## src/rtl/borrow_lookahead_serial_sub_pkg.sv

```systemverilog
// Shared definitions for the digit-serial borrow-lookahead subtractor.
// Optional signed-overflow output is enabled with SIGNED_OVF_EN.
package sub_pkg;

  localparam int unsigned DIGIT_W = 4;

  typedef enum logic [1:0] {
    IDLE,
    RUN,
    DONE
  } state_t;

  function automatic int unsigned digit_count(input int unsigned width);
    return width / DIGIT_W;
  endfunction

endpackage

```

## src/rtl/borrow_lookahead_serial_sub_if.sv

```systemverilog
// Request/result bundle for borrow_lookahead_serial_sub.
// The ovf signal exists only when SIGNED_OVF_EN is defined.
interface borrow_lookahead_serial_sub_if #(
  parameter int unsigned WIDTH = 16
);

  logic             start;
  logic [WIDTH-1:0] a;
  logic [WIDTH-1:0] b;
  logic             bin;
  logic             busy;
  logic             done;
  logic [WIDTH-1:0] diff;
  logic             bout;
`ifdef SIGNED_OVF_EN
  logic             ovf;

  modport master (output start, a, b, bin, input busy, done, diff, bout, ovf);
  modport slave  (input start, a, b, bin, output busy, done, diff, bout, ovf);
`else
  modport master (output start, a, b, bin, input busy, done, diff, bout);
  modport slave  (input start, a, b, bin, output busy, done, diff, bout);
`endif

endinterface

```

## src/rtl/borrow_lookahead_serial_sub_bla4.sv

```systemverilog
// 4-bit borrow-lookahead subtract slice: d = x - y - bi, bo = borrow out.
// All internal borrows come straight from generate/propagate terms.
module borrow_lookahead_4bit (
  output logic [3:0] d,
  output logic       bo,
  input  logic [3:0] x,
  input  logic [3:0] y,
  input  logic       bi
);

  logic [3:0] g;
  logic [3:0] p;
  logic [3:0] bw;

  always_comb begin
    g     = ~x & y;
    p     = ~(x ^ y);
    bw[0] = bi;
    bw[1] = g[0] | (p[0] & bi);
    bw[2] = g[1] | (p[1] & g[0]) | (p[1] & p[0] & bi);
    bw[3] = g[2] | (p[2] & g[1]) | (p[2] & p[1] & g[0]) | (p[2] & p[1] & p[0] & bi);
    bo    = g[3] | (p[3] & g[2]) | (p[3] & p[2] & g[1]) | (p[3] & p[2] & p[1] & g[0])
          | (p[3] & p[2] & p[1] & p[0] & bi);
    d     = x ^ y ^ bw;
  end

endmodule

```

## src/rtl/borrow_lookahead_serial_sub.sv

```systemverilog
// Digit-serial subtractor diff = a - b - bin, one 4-bit digit per clock, LSB first.
// SIGNED_OVF_EN adds a registered signed-overflow flag.
module borrow_lookahead_serial_sub
  import sub_pkg::*;
#(
  parameter int unsigned WIDTH = 16
) (
  input logic                         clk,
  input logic                         rst_n,
  borrow_lookahead_serial_sub_if.slave bus
);

  localparam int unsigned N     = digit_count(WIDTH);
  localparam int unsigned IDX_W = $clog2(N);
  localparam logic [IDX_W-1:0] LAST = IDX_W'(N - 1);

  state_t             state;
  state_t             state_nxt;
  logic               accept;
  logic [IDX_W-1:0]   idx;
  logic [WIDTH-1:0]   a_r;
  logic [WIDTH-1:0]   b_r;
  logic [WIDTH-1:0]   diff_r;
  logic               borrow;
  logic               bout_r;
  logic [DIGIT_W-1:0] a_d;
  logic [DIGIT_W-1:0] b_d;
  logic [DIGIT_W-1:0] d;
  logic               bo;
`ifdef SIGNED_OVF_EN
  logic               ovf_r;
`endif

  always_ff @(posedge clk) begin
    if (!rst_n) state <= IDLE;
    else        state <= state_nxt;
  end

  always_comb begin
    state_nxt = state;
    accept    = 1'b0;
    case (state)
      IDLE: if (bus.start) begin
        accept    = 1'b1;
        state_nxt = RUN;
      end
      RUN:  if (idx == LAST) state_nxt = DONE;
      DONE: begin
        accept    = bus.start;
        state_nxt = bus.start ? RUN : IDLE;
      end
      default: state_nxt = IDLE;
    endcase
  end

  always_comb begin
    a_d = DIGIT_W'(a_r >> (DIGIT_W * idx));
    b_d = DIGIT_W'(b_r >> (DIGIT_W * idx));
  end

  borrow_lookahead_4bit u_slice (
    .d  (d),
    .bo (bo),
    .x  (a_d),
    .y  (b_d),
    .bi (borrow)
  );

  always_ff @(posedge clk) begin
    if (!rst_n) begin
      idx    <= '0;
      a_r    <= '0;
      b_r    <= '0;
      diff_r <= '0;
      borrow <= 1'b0;
      bout_r <= 1'b0;
`ifdef SIGNED_OVF_EN
      ovf_r  <= 1'b0;
`endif
    end else if (accept) begin
      idx    <= '0;
      a_r    <= bus.a;
      b_r    <= bus.b;
      borrow <= bus.bin;
    end else if (state == RUN) begin
      diff_r[DIGIT_W*idx +: DIGIT_W] <= d;
      borrow <= bo;
      idx    <= (idx == LAST) ? '0 : idx + 1'b1;
      if (idx == LAST) begin
        bout_r <= bo;
`ifdef SIGNED_OVF_EN
        // top digit is not in diff_r yet, so its sign comes from the slice
        ovf_r  <= (a_r[WIDTH-1] != b_r[WIDTH-1]) && (d[DIGIT_W-1] != a_r[WIDTH-1]);
`endif
      end
    end
  end

  assign bus.busy = (state == RUN);
  assign bus.done = (state == DONE);
  assign bus.diff = diff_r;
  assign bus.bout = bout_r;
`ifdef SIGNED_OVF_EN
  assign bus.ovf  = ovf_r;
`endif

endmodule

```

## src/flat_wrapper.sv

```systemverilog
// flat-port wrapper written by rule: the top's interface ports become plain ports
module borrow_lookahead_serial_sub_flat import sub_pkg::*;
#(
  parameter int unsigned WIDTH = 16
)
  (clk, rst_n, bus_start, bus_a, bus_b, bus_bin, bus_busy, bus_done, bus_diff, bus_bout);
  borrow_lookahead_serial_sub_if #(.WIDTH(WIDTH)) bus_i ();
  input logic clk;
  input logic rst_n;
  input wire logic [$bits(bus_i.start)-1:0] bus_start;
  input wire logic [$bits(bus_i.a)-1:0] bus_a;
  input wire logic [$bits(bus_i.b)-1:0] bus_b;
  input wire logic [$bits(bus_i.bin)-1:0] bus_bin;
  output wire logic [$bits(bus_i.busy)-1:0] bus_busy;
  output wire logic [$bits(bus_i.done)-1:0] bus_done;
  output wire logic [$bits(bus_i.diff)-1:0] bus_diff;
  output wire logic [$bits(bus_i.bout)-1:0] bus_bout;
  assign bus_i.start = bus_start;
  assign bus_i.a = bus_a;
  assign bus_i.b = bus_b;
  assign bus_i.bin = bus_bin;
  assign bus_busy = bus_i.busy;
  assign bus_done = bus_i.done;
  assign bus_diff = bus_i.diff;
  assign bus_bout = bus_i.bout;
  borrow_lookahead_serial_sub #(.WIDTH(WIDTH)) u_core (.clk(clk), .rst_n(rst_n), .bus(bus_i));
endmodule
```

## config.mk

```make
export PLATFORM = asap7
export DESIGN_NAME = borrow_lookahead_serial_sub_flat
export DESIGN_NICKNAME = d
export VERILOG_FILES = /design/src/rtl/borrow_lookahead_serial_sub_pkg.sv /design/src/rtl/borrow_lookahead_serial_sub_if.sv /design/src/rtl/borrow_lookahead_serial_sub_bla4.sv /design/src/rtl/borrow_lookahead_serial_sub.sv /design/src/flat_wrapper.sv
export SDC_FILE = /design/constraint.sdc
export NUM_CORES = 1
export LEC_CHECK = 0
export ABC_AREA = 0
export ABC_CLOCK_PERIOD_IN_PS = 658
export CORE_MARGIN = 1
export CORE_UTILIZATION = 45
export CORNER = BC
export DETAILED_ROUTE_END_ITERATION = 8
export DONT_BUFFER_PORTS = 1
export GPL_ROUTABILITY_DRIVEN = 0
export HOLD_SLACK_MARGIN = 15.0
export PLACE_DENSITY = 0.65
export SYNTH_ARGS = -nofsm -noshare
export SYNTH_HDL_FRONTEND = slang
export SYNTH_HIERARCHICAL = 1
export SYNTH_MINIMUM_KEEP_SIZE = 0
export SYNTH_SLANG_ARGS = --single-unit
```

## constraint.sdc

```tcl
# times in ps, capacitances in fF
create_clock -name clk -period 658 [get_ports clk]
set_input_delay 98.7 -clock clk [delete_from_list [all_inputs] [get_ports clk]]
set_output_delay 98.7 -clock clk [all_outputs]
set_load 2 [all_outputs]
```

==> summary.md, run 1 <==
The flow ran to the end, and the final reports show no timing, DRC or antenna violations. In this run the tightest slew margin relative to its limit is 36.58%. The count of endpoints failing setup in the final report is 0.

The tools report the worst-case vdd ir drop as 1684 uV. The global-route wire length before repair was 1.075 mm; the post-cts gate resize count was 0. Dividing the detail-routed wire length by the instance count gives 1.957 um.

The run gives 0 ps as the final sum of negative setup slack. The via count of the first global-routing pass came out at 2309. After clock tree synthesis, the clock-pin slew on the worst setup and hold paths is 36 ps. Launch instance of the worst min-delay path: u_core/b_r[14].

In this run the worst setup path begins at u_core/idx[1]. The site row count came out at 34. In this run the worst path has a maximum fanout of 32. The per-instance average area after synthesis is 0.1300 um2.

Summed over all layers, the routed wires come to 689 um. Input and output buffers added on the ports amount to 0. From bottom edge to top edge, the die measures 11.31 um. Hold timing on the final database bottoms out at a slack of 53.26 ps. The part of the power in combinational logic was 19.7%. Of the cells placed in the final design, the portion with a size suffix greater than 1 is 38.73%.

STA classifies the critical path startpoint as a flip-flop. The post-route DRC violation count was 0; the sequential share of the synthesized area was 40.37%. The final global-route overflow total is 0. Counting every net in the synthesized netlist gives 337.

Setup slack on the worst reg-to-reg path comes out at 283 ps. The cell area that synthesis handed to floorplanning was 39.00 um2. TritonCTS built the clock tree. The static power due to leakage came out at 25.93 nW.

The slew at the pin with the worst max-slew slack works out to 202.9 ps. Global routing used 6.553% of the available tracks across all layers. The path class of the tightest hold or removal check is reg -> reg. The half-perimeter wire length after detailed placement is 478.3 um, and the number of top-level design ports is 55. The tools report the launch point of the worst reg-to-reg path as u_core/idx[1]. Once the floorplan was initialized, standard cells occupied 46.01% of the core.

Clock tree synthesis found a total of 54 sinks. After floorplanning, the core was sized to cover 84.77 um2. The flop and latch count out of synthesis is 54. The time the final worst path needs with I/O delays and setup is 374.7 ps, and the maximum clock skew at final layout is 4.470 ps. Data arrives at the worst endpoint at 410 ps. In this run the deepest clock path goes through 2 buffers. Entering global routing, the biggest net connects 58 pins. The power per cell area was 7032 nW/um2.

During synthesis, Yosys emitted a total of 34 warnings. The total via count in the routed design was 2469. The cell count after synthesis came out at 300. Counting the fill cells in the layout gives 469.

The count of nets left with antenna violations once routing finished came out at 0. STA classifies the critical path endpoint as a flip-flop. In this run, flip-flops and latches consume 50.2% of the power. Synthesis instantiated 30 different standard cells from the library. The upper clock frequency limit came out at 2669 MHz.

CTS placed an instance of BUFx2_ASAP7_75t_R at the clock tree root. The final critical-path share of the clock period was 56.95%. Number of vias per cell: 7.014. The violation count after the first detailed-routing iteration was 85; the number of buffers added for setup after CTS was 0.

The first TritonRoute pass finished after 3 iterations. The final number of hold-violating endpoints came out at 0. The tools report the depth of the CTS H-tree as 2. Cell internal power was estimated by the tool at 0.2091 mW. The worst setup path is of the reg -> reg kind. The logs give 0 for the final number of max-transition violations and 0 for the number of antenna diodes. Data on the critical path is required at its endpoint by 693 ps. For this design, the CTS-stage hold fixing added 0 buffers. The power share of the clock group was 30.1%; the number of nets in the layout was 320. At the later pin of the worst-skew pair, clock insertion delay measures 43 ps.

The area added between synthesis and finish works out to 2.765%. The run gives 0.07272 mW as the switching component of the power. Die area: 127.9 um2. The tool flagged a number of max-cap violations equal to 0. Measured along the x axis, the die boundary spans 11.31 um. Setup repair after global routing left no endpoint under its margin. The switching part of the total was 25.80%. Counting the buffers created by CTS gives 5.
## metrics by stage
stage	instances	worst slack (ps)	area [um2]	total power, mW	util [%]
after floorplan	300	369.9	39.00	0.2003	-
after CTS	352	281.8	40.08	0.2829	47.28
after global placement	344	287.0	38.93	0.2011	45.92
final	352	283.3	40.08	0.2818	47.28
after detailed placement	344	281.8	38.93	0.2014	45.92
after global routing	352	270.7	40.08	0.2888	47.28
## cell families after synthesis
logic type | after synthesis | share of synthesized area (%)
buf+inv | 59 | 9.421
fa+ha+maj | 5 | 1.869
compound gates | 82 | 23.36
flops | 54 | 40.37
simple gates | 94 | 22.47
xor+xnor | 6 | 2.505
## final timing paths
check / endpoint / depth (start not counted)
max reg2reg: u_core/bus.diff[11] / 11
min reg2reg: u_core/b_r[14] / 2
min: u_core/b_r[14] / 2
max: u_core/bus.diff[11] / 11
## worst max-delay path, stage by stage, from the launching register on
cell and delay (ps):
DFFHQNx1_ASAP7_75t_R 108, INVx2_ASAP7_75t_R 61, OAI21x1_ASAP7_75t_R 21, AO21x1_ASAP7_75t_R 18, INVx2_ASAP7_75t_R 9, FAx1_ASAP7_75t_R 24, MAJx2_ASAP7_75t_R 27, MAJx2_ASAP7_75t_R 19
XNOR2x1_ASAP7_75t_R 18, AND2x2_ASAP7_75t_R 17, AND5x1_ASAP7_75t_R 30, AO21x1_ASAP7_75t_R 13
## metal layers
layer / global-route usage (%) / wire length (um)
M7: 0 / 0
M6: 0 / 0
M5: 2.632 / 44
M4: 2.859 / 59
M3: 11.81 / 299
M2: 15.09 / 285
## sequential cells by signal (all words and copies together), names as in the netlist
signal and flops:
u_core/a_r 16, u_core/b_r 16, u_core/borrow 1, u_core/bus.bout 1
u_core/bus.diff 16, u_core/idx 2, u_core/state 2
## power by group through the flow
stage	clock [mW]	combinational, mW	sequential, mW
floorplan	0	0.0569	0.143
global placement	0	0.0550	0.146
detailed placement	0	0.0553	0.146
CTS	0.0858	0.0555	0.142
global route	0.0886	0.0580	0.142
finish	0.0848	0.0555	0.142
## cells in the mapped netlist
library cell | number | area [um2]
AND4x1_ASAP7_75t_R | 2 | 0.2041
AOI211x1_ASAP7_75t_R | 1 | 0.1750
BUFx2_ASAP7_75t_R | 15 | 1.094
BUFx3_ASAP7_75t_R | 6 | 0.5249
OA211x2_ASAP7_75t_R | 49 | 5.715
NOR2x1_ASAP7_75t_R | 1 | 0.08748
AND3x1_ASAP7_75t_R | 2 | 0.1750
DFFHQNx1_ASAP7_75t_R | 54 | 15.75
AO32x1_ASAP7_75t_R | 1 | 0.1166
XNOR2x2_ASAP7_75t_R | 2 | 0.3208
OA21x2_ASAP7_75t_R | 2 | 0.2041
XOR2x2_ASAP7_75t_R | 3 | 0.4811
AO21x1_ASAP7_75t_R | 20 | 1.750
OR4x1_ASAP7_75t_R | 7 | 0.7144
AND5x1_ASAP7_75t_R | 8 | 0.9331
OR5x1_ASAP7_75t_R | 4 | 0.4666
FAx1_ASAP7_75t_R | 1 | 0.2041
OA31x2_ASAP7_75t_R | 1 | 0.2187
INVx1_ASAP7_75t_R | 30 | 1.312
BUFx6f_ASAP7_75t_R | 3 | 0.4374
OR3x1_ASAP7_75t_R | 2 | 0.1750
MAJx2_ASAP7_75t_R | 4 | 0.5249
INVx2_ASAP7_75t_R | 4 | 0.2333
OR2x2_ASAP7_75t_R | 17 | 1.487
NAND2x2_ASAP7_75t_R | 1 | 0.1458
INVx3_ASAP7_75t_R | 1 | 0.07290
OAI21x1_ASAP7_75t_R | 8 | 0.9331
XNOR2x1_ASAP7_75t_R | 1 | 0.1750
AND2x2_ASAP7_75t_R | 18 | 1.575
NAND2x1_ASAP7_75t_R | 32 | 2.799
## area by class of cell
type / count / area (um2) / area share (%)
multi-input cells: 187 / 19.58 / 48.85
inverters: 35 / 1.618 / 4.038
well taps: 68 / 1.983 / 4.947
clock buffers: 8 / 1.152 / 2.874
flip-flops and latches: 54 / 15.75 / 39.29
## cell usage in the layout, fill, tap and decap left out, drive strengths merged
cell type,instances
AND2,18
AND3,2
AND4,2
AND5,8
AO21,20
AO32,1
AOI211,1
BUF,8
DFFHQN,54
FA,1
INV,35
MAJ,4
NAND2,33
NOR2,1
OA21,2
OA211,49
OA31,1
OAI21,8
OR2,17
OR3,2
OR4,7
OR5,4
XNOR2,3
XOR2,3
No activity file was read; power rests on OpenSTA's default activity.
==> run 2: changes to the inputs <==
--- a/config.mk
+++ b/config.mk
@@ -6,7 +6,7 @@
 export NUM_CORES = 1
 export LEC_CHECK = 0
 export ABC_AREA = 0
-export ABC_CLOCK_PERIOD_IN_PS = 658
+export ABC_CLOCK_PERIOD_IN_PS = 360
 export CORE_MARGIN = 1
 export CORE_UTILIZATION = 45
 export CORNER = BC
==> constraint.sdc (replaced) <==
# times in ps, capacitances in fF
create_clock -name clk -period 360 [get_ports clk]
set_input_delay 54 -clock clk [delete_from_list [all_inputs] [get_ports clk]]
set_output_delay 54 -clock clk [all_outputs]
set_load 2 [all_outputs]
==> run 2 against run 1 <==
Total power is 74% higher. Final cell count is 7.4% higher. Global-route usage is 0.33 points higher. Hold slack worse by 35 ps. First-iteration DRC count is 31% higher. Final area is 4.4% higher. Routed wire length is 3.3% higher. Utilization is 2.1 points higher. Clock power is 49% higher. Die area stayed put. Combinational power is 96% higher. Register-to-register slack worse by 220 ps. Largest power group unchanged. Highest routed layer unchanged.
==> summary.md, run 2 (synthesis gave the netlist of run 1 again) <==
The worst hold path begins at bus_a[5]. The number of vias per cell was 6.828 (-2.7%). The slowest stage of the critical path belongs to the cell DFFHQNx1_ASAP7_75t_R. The final worst-path setup slack came out at 67.68 ps (-215.6 ps).

The die width works out to 11.31 um (unchanged). The run gives 43 ps (about the same) as the latest clock arrival within the worst-skew pair. The wire length on M2 is 282 um (-1.1%). The final critical-path share of the clock period works out to 81.20% (+24 points).

The capturing point of the worst reg2reg path is u_core/bus.diff[3]. Starting utilization of the core area: 46.01% (unchanged). The number of cells traversed by the worst hold path came out at 1 (-1). The fraction of layout cells with a size suffix above 1 is 43.87% (+5.1 points), and the number of antenna diodes is 0 (unchanged).

The number of buffer and inverter instances along the worst setup path works out to 2 (unchanged). The largest net degree at the start of global routing was 58 (unchanged). In this run the critical register-to-register path is launched from u_core/idx[1]. The wire length on M3 came out at 331 um (+11%). TritonCTS built the clock tree.

Number of sinks driven by the clock tree: 54 (unchanged). The number of buffers created by CTS came out at 5 (unchanged). The worst endpoint data arrival time was 327 ps (-83 ps). Vertical die dimension: 11.31 um (unchanged). The top routing layer in use is M5. The count of endpoints failing setup in the final report was 0 (unchanged). The logs give 3421 MHz (+28%) for the upper clock frequency limit and 57 um (-3.4%) for the M4 wire length. The final number of hold-violating endpoints was 0 (unchanged); the biggest fanout along the worst timing path was 20 (-38%). Setup repair after global routing left no endpoint under its margin. The number of buffers inserted by port buffering is 0 (unchanged), and the post-cts gate resize count is 0 (unchanged). The count of fill cells added during filler insertion came out at 432 (-7.9%). The depth of the CTS H-tree was 2 (unchanged); the final number of max-transition violations was 0 (unchanged). The final global-route overflow total came out at 0 (unchanged). The maximum count of clock buffers along a single path came out at 2 (unchanged). The tree is rooted in a BUFx2_ASAP7_75t_R. The clock-pin slew on the worst setup and hold paths was 34 ps (-2 ps). Area of the core: 84.77 um2 (unchanged). The site row count is 34 (unchanged).

The number of nets in the layout was 347 (+8.4%); the post-route DRC violation count was 0 (unchanged). The footprint of the flip-flops and latches came out at 15.75 um2 (unchanged). The run gives 2581 (+4.5%) as the total via count in the routed design. The run gives 67.94% (+31 points) as the relative max-transition margin. The area added between synthesis and finish is 7.326%. For the data required time at the worst endpoint, the log shows 394 ps (-299 ps). The hold path endpoint was u_core/a_r[5]. The global-route wire length before repair is 1.109 mm (+3.2%). The via count of the first global-routing pass is 2313 (+0.17%). STA classifies the critical path endpoint as a flip-flop. Static power due to leakage: 27.26 nW (+5.1%). The kind of cell with the highest combined delay along the critical path is adder cells. For the area taken by multi-input logic gates, the log shows 19.58 um2 (unchanged).

Maximum clock skew at final layout: 4.917 ps (+0.4472 ps). The tools report the number of top-level design ports as 55 (unchanged). The detailed-route wire length is 712 um (+3.3%). The worst slack after detailed placement came out at 69.63 ps (-212.2 ps). The tools report the slack of the worst reg-to-reg path as 68 ps (-216 ps). Traced cell by cell, the critical path runs through BUFx3, NAND2x1, OA211x2, AO21x1, INVx2, FAx1, MAJx2, MAJx2, XNOR2x1, AND2x2, AND5x1, AO21x1.

The logs give 39.42 um2 (+1.3%) for the cell area reported after detailed placement and 0 ps (unchanged) for the final sum of negative setup slack. The logs give 6.886% (+0.33 points) for the overall routing resource usage and 2661 uV (+58%) for the worst-case vdd ir drop. Post-route cell area: 41.86 um2 (+4.4%). Number of maximum-capacitance violations: 0 (unchanged). In the layout the commonest cells are 54 x DFFHQNx1_ASAP7_75t_R, 49 x OA211x2_ASAP7_75t_R, 32 x NAND2x1_ASAP7_75t_R.

The delay of the slowest critical-path stage is 49 ps (-59 ps). The setup path with the least slack is of type reg -> reg. The logs give 111 (+31%) for the violation count after the first detailed-routing iteration and 127.9 um2 (unchanged) for the die area. For the half-perimeter wire length after detailed placement, the log shows 503.1 um (+5.2%). The average wire length per cell after detail routing was 1.884 um (-3.8%); the count of nets left with antenna violations after detail routing was 0 (unchanged).

The slew at the pin with the worst max-slew slack works out to 102.6 ps (-100.4 ps). For the detailed-router iteration count before antenna repair, the log shows 6 (+3). The tools report the kind of start point of the critical path as a flip-flop.

The cell count of the worst reg-to-reg path was 12 (+1). The sum of internal, switching and leakage power is 0.4910 mW (+74%). Leaving out fill and tap cells, the most frequent cell in the layout is DFFHQNx1_ASAP7_75t_R. The type of the most critical hold path was in -> reg.

Power per cell area: 11730 nW/um2 (+67%). The flow ran to the end, and the final reports show no timing, DRC or antenna violations. The time the final worst path needs with I/O delays and setup is 292.3 ps (-82.39 ps), and the number of buffers added for setup after CTS is 0 (unchanged).
[run 2: cell count changes in the layout (fill, tap and decap cells not counted), sizes merged]
cell and change:
BUF +26
[run 2: worst max path at each step]
stage / from / end / slack, ps / cells after the start
3_3_place_gp: u_core/idx[1] / u_core/bus.diff[3] / 74 / 12
2_1_floorplan: u_core/idx[0] / u_core/bus.diff[11] / 72 / 11
4_1_cts: u_core/idx[1] / u_core/bus.diff[3] / 68 / 12
6_report: u_core/idx[1] / u_core/bus.diff[3] / 68 / 12
3_5_place_dp: u_core/idx[1] / u_core/bus.diff[11] / 70 / 12
5_1_grt: u_core/idx[1] / u_core/bus.diff[11] / 59 / 12
[run 2: final cells by class]
cell class	instances	area share, %
multi-input cells	187	46.78
flip-flops and latches	54	37.62
repair buffers	27	5.016
well taps	68	4.737
inverters	35	3.866
clock buffers	7	1.985
[run 2: repair_timing]
item,CTS,global route
hold endpoints to repair,1,20
setup endpoints to repair,0,0
hold buffers,2,20
[run 2: power by group]
group / switching, mW / leakage, nW / total [mW] / internal, mW
registers: 0.0111 / 8.76 / 0.256 / 0.245
clock network: 0.0688 / 0.674 / 0.126 / 0.0569
logic: 0.0507 / 17.8 / 0.109 / 0.0582
total: 0.131 / 27.3 / 0.491 / 0.360
[run 2: per-stage QoR]
stage / utilization [%] / std cells / hold WS, ps
floorplan: - / 300 / 50.06
global placement: 46.51 / 349 / 51.13
detailed placement: 46.51 / 349 / 51.16
CTS: 47.66 / 358 / 16.32
global route: 49.38 / 378 / 15.00
finish: 49.38 / 378 / 18.06
[run 2: layer usage]
layer	GRT usage (%)	vias up
M1	-	1052
M2	15.46	1383
M3	12.65	109
M4	2.923	37
M5	2.998	0
M6	0	0
M7	0	-
==> run 3: changes to the inputs <==
--- a/config.mk
+++ b/config.mk
@@ -6,7 +6,7 @@
 export NUM_CORES = 1
 export LEC_CHECK = 0
 export ABC_AREA = 0
-export ABC_CLOCK_PERIOD_IN_PS = 360
+export ABC_CLOCK_PERIOD_IN_PS = 250
 export CORE_MARGIN = 1
 export CORE_UTILIZATION = 45
 export CORNER = BC
@@ -14,7 +14,7 @@
 export DONT_BUFFER_PORTS = 1
 export GPL_ROUTABILITY_DRIVEN = 0
 export HOLD_SLACK_MARGIN = 15.0
-export PLACE_DENSITY = 0.65
+export PLACE_DENSITY = 0.67
 export SYNTH_ARGS = -nofsm -noshare
 export SYNTH_HDL_FRONTEND = slang
 export SYNTH_HIERARCHICAL = 1
==> constraint.sdc (replaced) <==
# times in ps, capacitances in fF
create_clock -name clk -period 250 [get_ports clk]
set_input_delay 37.5 -clock clk [delete_from_list [all_inputs] [get_ports clk]]
set_output_delay 37.5 -clock clk [all_outputs]
set_load 2 [all_outputs]
==> run 3 against run 2 <==
The run now ends with negative setup slack unresolved. Sequential power up 43%. Die area did not move. Critical path depth decreased by 1. Via count grew 11%. Sequential share of layout area decreased by 3.7 points. Flip-flop and latch count unchanged. Register-to-register slack lost 86 ps. Non-clock buffer count rose by 52. Utilization rose by 5.5 points. Clock-buffer cell count grew 1. Clock skew is 0.81 ps higher. Worst setup slack got worse by 86 ps. Largest cell class unchanged.
==> summary.md, run 3 (synthesis gave the netlist of run 1 again) <==
Kind of start point of the critical path: a flip-flop. M4 wire length: 70 um (+23%). The commonest non-fill, non-tap cell in the layout is BUFx2_ASAP7_75t_R. The delay of the slowest critical-path stage was 51 ps (+2 ps). The wire length on M2 came out at 276 um (-2.1%). The run gives 0 (unchanged) as the post-route DRC violation count. The fraction of layout cells with a size suffix above 1 is 53.99% (+10 points). For the count of nets left with antenna violations after detail routing, the log shows 0 (unchanged). Sum of internal, switching and leakage power: 0.7850 mW (+60%). The clock-pin slew on the worst setup and hold paths was 37 ps (+3 ps); the site row count was 34 (unchanged). The worst endpoint data arrival time is 303 ps (-23 ps). The number of top-level design ports was 55 (unchanged); the number of antenna diodes was 0 (unchanged).

The average wire length per cell after detail routing is 1.708 um (-9.3%). Detailed-router iteration count before antenna repair: 4 (-2). The violation count after the first detailed-routing iteration came out at 52 (-53%).

The logs give 46.01% (unchanged) for the starting utilization of the core area and 5.722 ps (+0.8051 ps) for the maximum clock skew at final layout. Setup repair after global routing could not meet its margin everywhere. The tools report the global-route wire length before repair as 1.195 mm (+7.8%). The time the final worst path needs with I/O delays and setup works out to 268.1 ps (-24.24 ps). The tools report the type of destination of the critical path as a flip-flop.

For the depth of the CTS H-tree, the log shows 2 (unchanged). Final hold slack: 17.52 ps (-0.5360 ps). Count of endpoints failing setup in the final report: 9 (+9). Leaving out fill and tap cells, the most frequent cells in the layout are 60 x BUFx2_ASAP7_75t_R, 53 x DFFHQNx1_ASAP7_75t_R, 49 x OA211x2_ASAP7_75t_R.

For the total via count in the routed design, the log shows 2869 (+11%). On the critical path, the stage with the largest delay is an instance of DFFHQNx2_ASAP7_75t_R. The upper clock frequency limit came out at 3730 MHz (+9.0%). The run gives 5 (unchanged) as the number of buffers created by CTS. The vertical die dimension was 11.31 um (unchanged). The biggest fanout along the worst timing path came out at 4 (-80%). The logs give 285 ps (-109 ps) for the data required time at the worst endpoint and 2 (unchanged) for the maximum count of clock buffers along a single path. The count of fill cells added during filler insertion came out at 446 (+3.2%). The tools report the static power due to leakage as 31.60 nW (+16%).

The critical path goes through BUFx6f, NAND2x1, OA211x2, AO21x2, FAx1, MAJx2, MAJx2, XNOR2x1, AND2x2, AND5x1, AO21x1. The number of maximum-capacitance violations was 0 (unchanged); the worst slack after detailed placement was -23.42 ps (-93.05 ps). The number of buffers inserted by port buffering came out at 0 (unchanged). The tree is rooted in a BUFx2_ASAP7_75t_R. The die area came out at 127.9 um2 (unchanged).

The top cell family by delay on the critical path is adder cells. The number of buffer and inverter instances along the worst setup path was 1 (-1). The number of cells traversed by the worst hold path was 3 (+2); the latest clock arrival within the worst-skew pair was 45 ps (+2 ps).

The die width was 11.31 um (unchanged); the via count of the first global-routing pass was 2704 (+17%). The slew at the pin with the worst max-slew slack is 143.6 ps (+41.06 ps). The run finished, with violations left. Detailed-route wire length: 736 um (+3.4%). The area of the core was 84.77 um2 (unchanged); the area added between synthesis and finish was 19.21%. For the worst-case vdd ir drop, the log shows 4129 uV (+55%). The power per cell area was 16880 nW/um2 (+44%). The checks that failed: negative setup slack. The run gives 55.11% (-13 points) as the relative max-transition margin. The final global-route overflow total came out at 0 (unchanged).

Wire length on M3: 354 um (+6.9%). The cell count of the worst reg-to-reg path was 11 (-1). The overall routing resource usage came out at 7.248% (+0.36 points). Type of the most critical hold path: in -> reg. The tools report the half-perimeter wire length after detailed placement as 514.7 um (+2.3%). The run gives 54 (-6.9%) as the largest net degree at the start of global routing.

The number of sinks driven by the clock tree came out at 54 (unchanged). TritonCTS built the clock tree. The number of cells on the critical path came out at 11 (-1). The final critical-path share of the clock period was 107.2% (+26 points); the final number of max-transition violations was 0 (unchanged). Final worst-path setup slack: -18.08 ps (-85.76 ps). The number of vias per cell came out at 6.657 (-2.5%). The critical setup path kind was reg -> reg.

The most numerous cell type found on the critical path is MAJx2_ASAP7_75t_R. The final number of hold-violating endpoints is 0 (unchanged), and the number of nets in the layout is 399 (+15%).
[run 3: final timing paths]
kind,startpoint,endpoint,slack (ps)
max reg2reg,u_core/idx[1],u_core/bus.diff[11],-18
max,u_core/idx[1],u_core/bus.diff[11],-18
min,bus_bin,u_core/borrow,18
min reg2reg,u_core/a_r[14],u_core/a_r[14],53
[run 3: routing by layer]
layer | global-route usage (%) | share of wire (%) | vias up
M1 | - | - | 1158
M2 | 15.75 | 38 | 1525
M3 | 14.41 | 48 | 152
M4 | 3.020 | 9.5 | 34
M5 | 2.332 | 4.6 | 0
M6 | 0 | 0 | 0
M7 | 0 | 0 | -
[run 3: cell type report]
class	instances	area, um2	area share (%)
multi-input combinational	187	19.64	42.24
timing repair buffer	79	6.313	13.58
inverter	35	1.648	3.543
sequential	54	15.76	33.90
clock buffer	8	1.152	2.477
tap	68	1.983	4.265
[run 3: worst register-to-register path, stage delays in order (launching register included)]
cell and delay (ps):
DFFHQNx2_ASAP7_75t_R 51, BUFx6f_ASAP7_75t_R 16, NAND2x1_ASAP7_75t_R 6, OA211x2_ASAP7_75t_R 27, AO21x2_ASAP7_75t_R 22, FAx1_ASAP7_75t_R 21, MAJx2_ASAP7_75t_R 25, MAJx2_ASAP7_75t_R 19
XNOR2x1_ASAP7_75t_R 18, AND2x2_ASAP7_75t_R 17, AND5x1_ASAP7_75t_R 26, AO21x1_ASAP7_75t_R 13
[run 3: repair_timing]
item                                    in CTS  in global routing
endpoints found under the setup margin      13                 14
hold buffers                                50                  5
setup buffers                                5                  0
pin swaps                                    4                  2
gates resized for setup                      9                  1
gates cloned                                 0                  0
hold endpoints to repair                    54                  5
[run 3: stage by stage]
stage	cells	util (%)	area, um2	setup TNS [ps]
detailed placement	364	48.11	40.78	-180.4
global placement	364	48.11	40.78	-151.0
finish	431	54.85	46.50	-92.10
global route	431	54.85	46.50	-168.2
floorplan	300	-	39.32	-152.1
CTS	426	54.40	46.12	-94.58
[run 3: power by group]
group          switching (mW)  total, mW  internal, mW
Clock                   0.106      0.224         0.118
Sequential             0.0140      0.367         0.353
Combinational          0.0855      0.193         0.108
